**src/rtl/counter_readout.sv**
```systemverilog
// counter_readout: snapshots two live counter values on request and streams
// them out as a byte frame (HEADER, Count0 LSB-first, Count1 LSB-first) over a
// valid/ready handshake while the counters keep running.
// Optional trailing XOR checksum byte: define COUNTER_READOUT_CHECKSUM_EN.
module counter_readout #(
  parameter int          CNT_W  = 64,
  parameter logic [7:0]  HEADER = 8'hA5
) (
  input  logic             Clk,
  input  logic             Reset,
  input  logic [CNT_W-1:0] Count0,
  input  logic [CNT_W-1:0] Count1,
  input  logic             Req,
  input  logic             Ready,
  output logic [7:0]       Data,
  output logic             Valid,
  output logic             Busy,
  output logic             Done
);

  localparam int NB    = CNT_W / 8;
  localparam int IDX_W = (NB > 1) ? $clog2(NB) : 1;

  typedef enum logic [2:0] {
    S_IDLE,
    S_HDR,
    S_BODY0,
    S_BODY1,
    S_CSUM
  } state_t;

  state_t             state_q, state_d;
  logic [IDX_W-1:0]   idx_q, idx_d;
  logic [CNT_W-1:0]   snap0_q, snap0_d;
  logic [CNT_W-1:0]   snap1_q, snap1_d;
  logic [7:0]         data_q, data_d;
  logic               valid_q, valid_d;
  logic               busy_q, busy_d;
  logic               done_q, done_d;
`ifdef COUNTER_READOUT_CHECKSUM_EN
  logic [7:0]         csum_q, csum_d;
`endif

  // Byte-lane views of the snapshots so the body states select a lane by index.
  logic [7:0] snap0_bytes [NB];
  logic [7:0] snap1_bytes [NB];

  generate
    for (genvar gi = 0; gi < NB; gi++) begin : g_lanes
      assign snap0_bytes[gi] = snap0_q[8*gi +: 8];
      assign snap1_bytes[gi] = snap1_q[8*gi +: 8];
    end
  endgenerate

  logic [IDX_W-1:0] idx_inc;
  logic             idx_last;

  assign idx_inc  = idx_q + 1'b1;
  assign idx_last = (idx_q == IDX_W'(NB - 1));

  // Next-state and next-output logic; outputs are computed one cycle ahead so
  // that Data/Valid/Busy/Done come straight from flops.
  always_comb begin
    state_d = state_q;
    idx_d   = idx_q;
    snap0_d = snap0_q;
    snap1_d = snap1_q;
    data_d  = data_q;
    valid_d = valid_q;
    busy_d  = busy_q;
    done_d  = 1'b0;
`ifdef COUNTER_READOUT_CHECKSUM_EN
    csum_d  = csum_q;
`endif
    case (state_q)
      S_IDLE: begin
        valid_d = 1'b0;
        busy_d  = 1'b0;
        data_d  = 8'h00;
        if (Req) begin
          snap0_d = Count0;
          snap1_d = Count1;
          state_d = S_HDR;
          valid_d = 1'b1;
          busy_d  = 1'b1;
          data_d  = HEADER;
`ifdef COUNTER_READOUT_CHECKSUM_EN
          csum_d  = 8'h00;
`endif
        end
      end
      S_HDR: begin
        if (Ready) begin
          state_d = S_BODY0;
          idx_d   = '0;
          data_d  = snap0_bytes[0];
        end
      end
      S_BODY0: begin
        if (Ready) begin
`ifdef COUNTER_READOUT_CHECKSUM_EN
          csum_d = csum_q ^ data_q;
`endif
          if (idx_last) begin
            state_d = S_BODY1;
            idx_d   = '0;
            data_d  = snap1_bytes[0];
          end else begin
            idx_d   = idx_inc;
            data_d  = snap0_bytes[idx_inc];
          end
        end
      end
      S_BODY1: begin
        if (Ready) begin
`ifdef COUNTER_READOUT_CHECKSUM_EN
          csum_d = csum_q ^ data_q;
`endif
          if (idx_last) begin
            idx_d = '0;
`ifdef COUNTER_READOUT_CHECKSUM_EN
            state_d = S_CSUM;
            data_d  = csum_q ^ data_q;
`else
            state_d = S_IDLE;
            valid_d = 1'b0;
            busy_d  = 1'b0;
            done_d  = 1'b1;
            data_d  = 8'h00;
`endif
          end else begin
            idx_d  = idx_inc;
            data_d = snap1_bytes[idx_inc];
          end
        end
      end
`ifdef COUNTER_READOUT_CHECKSUM_EN
      S_CSUM: begin
        if (Ready) begin
          state_d = S_IDLE;
          valid_d = 1'b0;
          busy_d  = 1'b0;
          done_d  = 1'b1;
          data_d  = 8'h00;
        end
      end
`endif
      default: begin
        state_d = S_IDLE;
        valid_d = 1'b0;
        busy_d  = 1'b0;
        data_d  = 8'h00;
      end
    endcase
  end

  // State, snapshot and output registers; Reset aborts any frame on the spot.
  always_ff @(posedge Clk) begin
    if (Reset) begin
      state_q <= S_IDLE;
      idx_q   <= '0;
      snap0_q <= '0;
      snap1_q <= '0;
      data_q  <= 8'h00;
      valid_q <= 1'b0;
      busy_q  <= 1'b0;
      done_q  <= 1'b0;
`ifdef COUNTER_READOUT_CHECKSUM_EN
      csum_q  <= 8'h00;
`endif
    end else begin
      state_q <= state_d;
      idx_q   <= idx_d;
      snap0_q <= snap0_d;
      snap1_q <= snap1_d;
      data_q  <= data_d;
      valid_q <= valid_d;
      busy_q  <= busy_d;
      done_q  <= done_d;
`ifdef COUNTER_READOUT_CHECKSUM_EN
      csum_q  <= csum_d;
`endif
    end
  end

  assign Data  = data_q;
  assign Valid = valid_q;
  assign Busy  = busy_q;
  assign Done  = done_q;

endmodule

```
**config.mk**
```make
export PLATFORM = asap7
export DESIGN_NAME = counter_readout
export DESIGN_NICKNAME = d
export VERILOG_FILES = /design/src/rtl/counter_readout.sv
export SDC_FILE = /design/constraint.sdc
export NUM_CORES = 1
export LEC_CHECK = 0
export CELL_PAD_IN_SITES_DETAIL_PLACEMENT = 0
export CELL_PAD_IN_SITES_GLOBAL_PLACEMENT = 1
export CORE_UTILIZATION = 40
export CORNER = BC
export DETAILED_ROUTE_END_ITERATION = 16
export DONT_BUFFER_PORTS = 1
export HOLD_SLACK_MARGIN = 5.0
export PLACE_DENSITY_LB_ADDON = 0.08
export SLEW_MARGIN = 20
export SYNTH_ARGS = -nofsm -noshare
export SYNTH_HDL_FRONTEND = slang
export SYNTH_SLANG_ARGS = --single-unit
```
**constraint.sdc**
```tcl
# times in ps, capacitances in fF
create_clock -name Clk -period 370 [get_ports Clk]
set_input_delay 18.5 -clock Clk [delete_from_list [all_inputs] [get_ports Clk]]
set_output_delay 18.5 -clock Clk [all_outputs]
set_load 1 [all_outputs]
```
**asap7_excerpts/config.mk**
```make
# Some lines of asap7/config.mk
# The design's config.mk overrides what is set with ?=.
export DONT_USE_CELLS          = *x1p*_ASAP7* *xp*_ASAP7*
export DONT_USE_CELLS          += SDF* ICG*
export IO_PLACER_H             ?= M4
export IO_PLACER_V             ?= M5
export MIN_ROUTING_LAYER       ?= M2
export MIN_CLK_ROUTING_LAYER   ?= M4
export MAX_ROUTING_LAYER       ?= M7
```
**asap7_excerpts/tech.lef**
```lef
# Some lines of asap7/lef/asap7_tech_1x_201209.lef
LAYER M1
  TYPE ROUTING ;
  DIRECTION VERTICAL ;
  PITCH 0.036 ;
  WIDTH 0.018 ;
END M1
LAYER M2
  TYPE ROUTING ;
  DIRECTION HORIZONTAL ;
  WIDTH 0.018 ;
  PITCH 0.045 0.036 ;
END M2
LAYER M3
  TYPE ROUTING ;
  DIRECTION VERTICAL ;
  PITCH 0.036 ;
  WIDTH 0.018 ;
END M3
LAYER M4
  TYPE ROUTING ;
  DIRECTION HORIZONTAL ;
  PITCH 0.048 ;
  WIDTH 0.024 ;
END M4
LAYER M5
  TYPE ROUTING ;
  DIRECTION VERTICAL ;
  PITCH 0.048 ;
  WIDTH 0.024 ;
END M5
LAYER M6
  TYPE ROUTING ;
  DIRECTION HORIZONTAL ;
  PITCH 0.064 ;
  WIDTH 0.032 ;
END M6
LAYER M7
  TYPE ROUTING ;
  DIRECTION VERTICAL ;
  PITCH 0.064 ;
  WIDTH 0.032 ;
  TYPE ROUTING ;
  DIRECTION VERTICAL ;
END M7
# Some lines of asap7/lef/asap7sc7p5t_28_R_1x_220121a.lef
SITE asap7sc7p5t
  CLASS CORE ;
  SIZE 0.054 BY 0.270 ;
END asap7sc7p5t
```
**asap7_excerpts/setRC.tcl**
```tcl
# Some lines of asap7/setRC.tcl
# Resistance in kohm and capacitance in fF, per um of wire. Final timing uses extracted values instead.
set_layer_rc -layer M2 -resistance 4.62311E-02 -capacitance 1.84542E-01
set_layer_rc -layer M3 -resistance 3.63251E-02 -capacitance 1.53955E-01
set_layer_rc -layer M4 -resistance 2.03083E-02 -capacitance 1.89434E-01
set_layer_rc -layer M5 -resistance 1.93005E-02 -capacitance 1.71593E-01
set_layer_rc -layer M6 -resistance 1.18619E-02 -capacitance 1.76146E-01
set_layer_rc -layer M7 -resistance 1.25311E-02 -capacitance 1.47030E-01
set_wire_rc -signal -resistance 3.23151E-02 -capacitance 1.73323E-01
set_wire_rc -clock -resistance 5.13971E-02 -capacitance 1.44549E-01
```
**asap7_excerpts/cells.lib**
```liberty
/* Excerpt of the cell library that the flow read, with its values unchanged. Cells: for some kinds
   of gate, the type with the most instances after synthesis. It also covers part of the worst setup
   path after layout. Delay tables are given for some arcs of that path, cut to the rows and columns
   near its slews and loads. Units and nominal conditions, the same in each file, are given once.
   Other cells, attributes and tables are omitted. */
/* asap7/lib/NLDM/asap7sc7p5t_INVBUF_RVT_FF_nldm_220122.lib.gz */
library (asap7sc7p5t_INVBUF_RVT_FF_nldm_211120) {
  delay_model : table_lookup;
  capacitive_load_unit (1,ff);
  leakage_power_unit : "1pW";
  time_unit : "1ps";
  voltage_unit : "1V";
  input_threshold_pct_fall : 50;
  input_threshold_pct_rise : 50;
  nom_temperature : 0;
  nom_voltage : 0.77;
  output_threshold_pct_fall : 50;
  output_threshold_pct_rise : 50;
  slew_lower_threshold_pct_fall : 10;
  slew_lower_threshold_pct_rise : 10;
  slew_upper_threshold_pct_fall : 90;
  slew_upper_threshold_pct_rise : 90;
  operating_conditions (PVT_0P77V_0C) {
    process : 1;
    temperature : 0;
    voltage : 0.77;
  }
  lu_table_template (delay_template_7x7_x1) {
    variable_1 : input_net_transition;
    variable_2 : total_output_net_capacitance;
  }
  cell (BUFx2_ASAP7_75t_R) {
    area : 0.0729;
    pin (Y) {
      direction : output;
      function : "A";
      timing () {
        related_pin : "A";
        timing_sense : positive_unate;
        timing_type : combinational;
        cell_rise (delay_template_7x7_x1) {
          index_1 ("5, 10, 20");
          index_2 ("1.44, 2.88");
          values ( \
            "12.833, 15.1458", \
            "14.375, 16.6819", \
            "17.1077, 19.4002" \
          );
        }
      }
    }
    pin (A) {
      direction : input;
      capacitance : 0.577042;
      rise_capacitance : 0.577042;
      fall_capacitance : 0.576706;
    }
  }
  cell (BUFx3_ASAP7_75t_R) {
    area : 0.08748;
    pin (Y) {
      direction : output;
      function : "A";
      timing () {
        related_pin : "A";
        timing_sense : positive_unate;
        timing_type : combinational;
        cell_rise (delay_template_7x7_x1) {
          index_1 ("80, 160, 320");
          index_2 ("11.52, 23.04, 46.08");
          values ( \
            "34.2457, 44.549, 64.9698", \
            "40.4207, 50.6544, 71.1613", \
            "48.0169, 58.3653, 78.6883" \
          );
        }
      }
    }
    pin (A) {
      direction : input;
      capacitance : 0.693513;
      rise_capacitance : 0.693366;
      fall_capacitance : 0.693513;
    }
  }
  cell (INVx1_ASAP7_75t_R) {
    area : 0.04374;
    pin (Y) {
      direction : output;
      function : "!A";
      timing () {
        related_pin : "A";
        timing_sense : negative_unate;
        timing_type : combinational;
        cell_fall (delay_template_7x7_x1) {
          index_1 ("10, 20, 40");
          index_2 ("1.44, 2.88, 5.76");
          values ( \
            "7.93671, 11.3697, 17.9746", \
            "10.1602, 14.3589, 21.2492", \
            "13.0167, 18.6943, 27.2499" \
          );
        }
      }
    }
    pin (A) {
      direction : input;
      capacitance : 0.683716;
      rise_capacitance : 0.683678;
      fall_capacitance : 0.683716;
    }
  }
}
/* asap7/lib/NLDM/asap7sc7p5t_OA_RVT_FF_nldm_211120.lib.gz */
library (asap7sc7p5t_OA_RVT_FF_nldm_211120) {
  lu_table_template (delay_template_7x7_x1) {
    variable_1 : input_net_transition;
    variable_2 : total_output_net_capacitance;
  }
  cell (OA211x2_ASAP7_75t_R) {
    area : 0.11664;
    leakage_power () {
      value : 109.87;
    }
    pin (Y) {
      direction : output;
      function : "(A1 * B * C) + (A2 * B * C)";
      timing () {
        related_pin : "A2";
        timing_sense : positive_unate;
        timing_type : combinational;
        cell_rise (delay_template_7x7_x1) {
          index_1 ("40, 80");
          index_2 ("1.44, 2.88");
          values ( \
            "27.1119, 30.025", \
            "32.6219, 35.5712" \
          );
        }
      }
    }
    pin (A1) {
      direction : input;
      capacitance : 0.541166;
      rise_capacitance : 0.536639;
      fall_capacitance : 0.541166;
    }
    pin (A2) {
      direction : input;
      capacitance : 0.570419;
      rise_capacitance : 0.570067;
      fall_capacitance : 0.570419;
    }
    pin (B) {
      direction : input;
      capacitance : 0.437017;
      rise_capacitance : 0.437017;
      fall_capacitance : 0.430291;
    }
    pin (C) {
      direction : input;
      capacitance : 0.447261;
      rise_capacitance : 0.447261;
      fall_capacitance : 0.439142;
    }
  }
}
/* asap7/lib/NLDM/asap7sc7p5t_SIMPLE_RVT_FF_nldm_211120.lib.gz */
library (asap7sc7p5t_SIMPLE_RVT_FF_nldm_250407) {
  lu_table_template (delay_template_7x7) {
    variable_1 : input_net_transition;
    variable_2 : total_output_net_capacitance;
  }
  cell (NAND2x1_ASAP7_75t_R) {
    area : 0.08748;
    cell_leakage_power : 73.0228;
    leakage_power () {
      value : 73.0228;
    }
    pin (Y) {
      direction : output;
      function : "(!A) + (!B)";
      timing () {
        related_pin : "A";
        timing_sense : negative_unate;
        timing_type : combinational;
        cell_rise (delay_template_7x7) {
          index_1 ("40, 80");
          index_2 ("1.44, 2.88");
          values ( \
            "19.5726, 24.8797", \
            "26.6672, 33.6571" \
          );
        }
      }
    }
    pin (A) {
      direction : input;
      capacitance : 1.07898;
      rise_capacitance : 1.07898;
      fall_capacitance : 1.04531;
    }
    pin (B) {
      direction : input;
      capacitance : 1.08055;
      rise_capacitance : 1.07894;
      fall_capacitance : 1.08055;
    }
  }
}
/* asap7/lib/NLDM/asap7sc7p5t_SEQ_RVT_FF_nldm_220123.lib */
library (asap7sc7p5t_SEQ_RVT_FF_nldm_220123) {
  lu_table_template (delay_template_7x7) {
    variable_1 : input_net_transition;
    variable_2 : total_output_net_capacitance;
  }
  cell (DFFHQNx1_ASAP7_75t_R) {
    area : 0.2916;
    leakage_power () {
      value : 150.698;
    }
    pin (QN) {
      direction : output;
      function : "IQN";
      timing () {
        related_pin : "CLK";
        timing_sense : non_unate;
        timing_type : rising_edge;
        cell_fall (delay_template_7x7) {
          index_1 ("10, 20");
          index_2 ("2.88, 5.76, 11.52");
          values ( \
            "43.095, 51.954, 66.7169", \
            "45.8049, 54.6668, 69.46" \
          );
        }
      }
    }
    pin (CLK) {
      direction : input;
      capacitance : 0.52201;
      rise_capacitance : 0.517449;
      fall_capacitance : 0.52201;
    }
    pin (D) {
      direction : input;
      capacitance : 0.62135;
      rise_capacitance : 0.62135;
      fall_capacitance : 0.619256;
    }
    ff (IQN,IQNN) {
      clocked_on : "CLK";
      next_state : "!D";
    }
  }
}
```
Cells and area after synthesis, for the excerpt's cell types
{"lib_cell": "OA211x2", "count": 165, "area_um2": 19.246}
{"lib_cell": "DFFHQNx1", "count": 143, "area_um2": 41.699}
{"lib_cell": "NAND2x1", "count": 109, "area_um2": 9.535}
{"lib_cell": "INVx1", "count": 62, "area_um2": 2.712}
{"lib_cell": "BUFx2", "count": 58, "area_um2": 4.228}
{"lib_cell": "BUFx3", "count": 9, "area_um2": 0.787}
{"lib_cell": "other types (23)", "count": 207, "area_um2": 21.797}
{"lib_cell": "total", "count": 753, "area_um2": 100.004}

Worst setup path after layout, arc by arc
With extracted wires. A load is pins plus wire; the timer also models wire resistance, so a delay can differ from the table's value at that load.
{"block": "layout_launch", "path_type": "register -> register", "launch_clock_arrival_ps": 61.6}
{"lib_cell": "DFFHQNx1", "pins": "CLK -> QN", "edges": "rise -> fall", "input_wire_delay_ps": 0.0, "input_transition_ps": 11.7, "fanout": 12, "load_cap_fF": 11.26, "cell_delay_ps": 65.9}
{"lib_cell": "NAND2x1", "pins": "A -> Y", "edges": "fall -> rise", "input_wire_delay_ps": 1.2, "input_transition_ps": 67.2, "fanout": 3, "load_cap_fF": 2.33, "cell_delay_ps": 28.3}
{"lib_cell": "INVx1", "pins": "A -> Y", "edges": "rise -> fall", "input_wire_delay_ps": 0.2, "input_transition_ps": 31.6, "fanout": 2, "load_cap_fF": 3.02, "cell_delay_ps": 17.2}
{"lib_cell": "NAND2x2", "pins": "B -> Y", "edges": "fall -> rise", "input_wire_delay_ps": 0.2, "input_transition_ps": 22.1, "fanout": 34, "load_cap_fF": 33.00, "cell_delay_ps": 44.0}
{"lib_cell": "BUFx3", "pins": "A -> Y", "edges": "rise -> rise", "input_wire_delay_ps": 14.7, "input_transition_ps": 123.5, "fanout": 23, "load_cap_fF": 20.99, "cell_delay_ps": 44.2}
{"lib_cell": "OA211x2", "pins": "A2 -> Y", "edges": "rise -> rise", "input_wire_delay_ps": 4.1, "input_transition_ps": 50.9, "fanout": 1, "load_cap_fF": 0.66, "cell_delay_ps": 27.0}
{"lib_cell": "BUFx2", "pins": "A -> Y", "edges": "rise -> rise", "input_wire_delay_ps": 0.0, "input_transition_ps": 9.2, "fanout": 1, "load_cap_fF": 0.67, "cell_delay_ps": 12.9}
{"lib_cell": "BUFx2", "pins": "A -> Y", "edges": "rise -> rise", "input_wire_delay_ps": 0.1, "input_transition_ps": 5.3, "fanout": 1, "load_cap_fF": 0.71, "cell_delay_ps": 11.8}
{"lib_cell": "BUFx2", "pins": "A -> Y", "edges": "rise -> rise", "input_wire_delay_ps": 0.1, "input_transition_ps": 5.4, "fanout": 1, "load_cap_fF": 0.79, "cell_delay_ps": 11.9}
{"block": "layout_path_end", "arrival_time_ps": 345.4, "required_time_ps": 424.6, "setup_slack_ps": 79.2}

==> flow_metrics.env <==
export IMPL_fin_ws_ps=79.17
export IMPL_portBuffers=0
export IMPL_grt_first_pass_wirelength_mm=3.805
export IMPL_wl_per_cell_microns=2.205
export IMPL_min_period_over_period=0.7860
export IMPL_dieArea_sq_um=317.2
export IMPL_path_buf_inv=5
export IMPL_grtUsageTotal=0.09440
export IMPL_reg2regPathDepth=8
export IMPL_layout_drive_gt1_share=0.5821
export IMPL_cp_arrival_ps=345
export IMPL_max_freq_mhz=3438
export IMPL_antenna_cells=0
export IMPL_cts_buffers_inserted=17
export IMPL_clock_skew_ps=4.051
export IMPL_final_hold_viol_count=85
export IMPL_n_fill_cell=1325
export IMPL_synth_seq_area_share=0.4170
export IMPL_crit_path_max_incr_delay_ps=66
export IMPL_cts_sinks=143
export IMPL_dpl_worst_slack_ps=100.6
export IMPL_yosysTopAreaCell="DFFHQNx1"
export IMPL_multi_input_area_sq_um=49.37
export IMPL_syn_num_nets=885
export IMPL_synth_top_area_share=0.4170
export IMPL_cts_root_buffer="BUFx4"
export IMPL_synth_top_cells_by_area="DFFHQNx1 (42%), OA211x2 (19%), NAND2x1 (9.5%)"
export IMPL_fin_tns_setup_ps=0
export IMPL_grt_pass1_vias=7163
export IMPL_viasPerCell=6.993
export IMPL_path_common_cell="BUFx2"
export IMPL_p_per_area_nw_per_um2=13190
export IMPL_ios=143
export IMPL_place_area_sq_um=98.60
export IMPL_gp_congestion=0.5697
export IMPL_avgSynthCellArea_sq_um=0.1328
export IMPL_finalWirelength_mm=2.672
export IMPL_die_width_microns=17.81
export IMPL_die_height_microns=17.81
export IMPL_hold_path_depth=3
export IMPL_grt_start_max_net_pins=52
export IMPL_drt_pass1_iterations=4
export IMPL_rows=58
export IMPL_syn_area_sq_um=100.0
export IMPL_post_cts_setup_buffers=0
export IMPL_clock_latency_ps=63
export IMPL_core_sq_um=246.9
export IMPL_relSlewSlack=0.5478
export IMPL_min_period_ps=290.8
export IMPL_area_growth_pct=31.49
export IMPL_synth_seq_cells=143
export IMPL_dp_hpwl_mm=1.686
export IMPL_worst_path_stages=8
export IMPL_start_util=0.4050
export IMPL_grt_setup_unrepaired="no"
export IMPL_num_vias=8476
export IMPL_yosysWarnings=1
export IMPL_yosys_cell_count_top_type="OA211x2"
export IMPL_holdCritPathClass="in2reg"
export IMPL_yosys_top_cells_count="OA211x2 (165), DFFHQNx1 (143), NAND2x1 (109), AO21x1 (73), INVx1 (62)"
export IMPL_worstMarginPinSlew_ps=144.7
export IMPL_finalInstanceArea_sq_um=131.5
export IMPL_startpoint_type="flip-flop"
export IMPL_cts_htree_levels=4
export IMPL_synth_cells=753
export IMPL_layout_nets=1215
export IMPL_violations="negative hold slack"
export IMPL_crit_family="buffers and inverters"
export IMPL_clockBufferDepth=2
export IMPL_drtIter0Drc=237
export IMPL_regArea_sq_um=41.71
export IMPL_end_kind="flip-flop"
export IMPL_worst_path_max_delay_cell="DFFHQNx1"
export IMPL_crit_chain="NAND2x1 > INVx1 > NAND2x2 > BUFx3 > OA211x2 > BUFx2 > BUFx2 > BUFx2"
export IMPL_async_flop_share=0
export IMPL_cts_tree="done"
export IMPL_drc=0
export IMPL_ys_types=29
export IMPL_crit_type="reg2reg"
export IMPL_cp_max_fo=34
export IMPL_synth_flop_cell="DFFHQNx1"
export IMPL_maxCapViolations=0
export IMPL_max_vdd_ir_drop_v=0.004223
export IMPL_timing_hold_ws_ps=-11.57
export IMPL_grt_overflow=0
export IMPL_postRouteAntennaNets=0
export IMPL_power_leakage_nw=81.06
export IMPL_required_ps=425
export IMPL_setup_viol=0
export IMPL_power_mw=1.735
export IMPL_cts_clk_slew_worst_paths_ps=12
export IMPL_drv_slew=0
export IMPL_outcome="finished, violations left"
[placed cells by master (no fill, tap or decap), types with 6 or more instances in the layout]
master,instances
BUFx2,376
OA211x2,165
DFFHQNx1,142
NAND2x1,108
AO21x1,73
INVx1,61
OA21x2,18
BUFx10,16
OR3x1,15
NOR2x1,14
AND2x2,14
AO221x1,12
OAI21x1,9
AOI21x1,8
OR2x2,8
BUFx3,8
AO222x2,6
[through the flow]
step | instances | hold WS [ps] | utilization
after global routing | 1212 | -14.39 | 0.5325
after detailed placement | 807 | 17.53 | 0.3993
final | 1212 | -11.57 | 0.5325
after global placement | 807 | 17.40 | 0.3993
after CTS | 1009 | -36.49 | 0.4726
after floorplan | 753 | 29.58 | -
[report_power, final]
| part | internal, mW | switching [mW] |
|---|---|---|
| clock network | 0.400 | 0.244 |
| registers | 0.663 | 0.0389 |
| logic | 0.229 | 0.160 |
| total | 1.29 | 0.442 |
[worst min-delay path: cells and delay by family]
family                 cells  cell delay [ps]
AO/OA/AOI/OAI              1               20
buffers and inverters      2               23
[flip-flops by register name (all words and copies together) (netlist names)]
name     flops
snap0_q     64
snap1_q     64
Data         8
Done         1
Busy         1
state_q      2
idx_q        3
[per-layer routing]
layer | share of wire | vias up | global-route usage | routed length (microns)
M1 | - | 3339 | - | -
M2 | 0.42 | 4604 | 0.2324 | 1111
M3 | 0.47 | 428 | 0.1661 | 1263
M4 | 0.072 | 105 | 0.03299 | 192
M5 | 0.039 | 0 | 0.03537 | 104
M6 | 0 | 0 | 0 | 0
M7 | 0 | - | 0 | 0
[layout make-up]
cell class                 count  area share
multi-input combinational    472      0.3754
sequential                   143      0.3172
timing repair buffer         385      0.2165
clock buffer                  27     0.04014
tap                          116     0.02572
inverter                      64     0.02173
clock inverter                 5    0.003215
[kinds of logic (layout without fill, tap and decap cells)]
| group | count (synthesis) | in the layout | synth area share |
|---|---|---|---|
| AOI/OAI and AO/OA | 304 | 304 | 0.3444 |
| and+or+nand+nor | 168 | 168 | 0.1487 |
| DFF | 143 | 143 | 0.4170 |
| buffers and inverters | 138 | 481 | 0.08995 |
[final timing paths]
kind	start	end	slack, ps
worst max-delay path	state_q[1]$_SDFFE_PP0P_	snap1_q[5]$_SDFFE_PP0P_	79
worst min-delay path	Count0[27]	snap0_q[27]$_SDFFE_PP0P_	-12
worst max register to register	state_q[1]$_SDFFE_PP0P_	snap1_q[5]$_SDFFE_PP0P_	79
worst min register to register	snap0_q[3]$_SDFFE_PP0P_	Data[3]$_SDFFE_PP0P_	56
[timing repair]
item,CTS,global route
endpoints found under the hold margin,143,132
hold buffers,170,203
gates resized for setup,0,0
No activity file was read; power rests on OpenSTA's default activity.
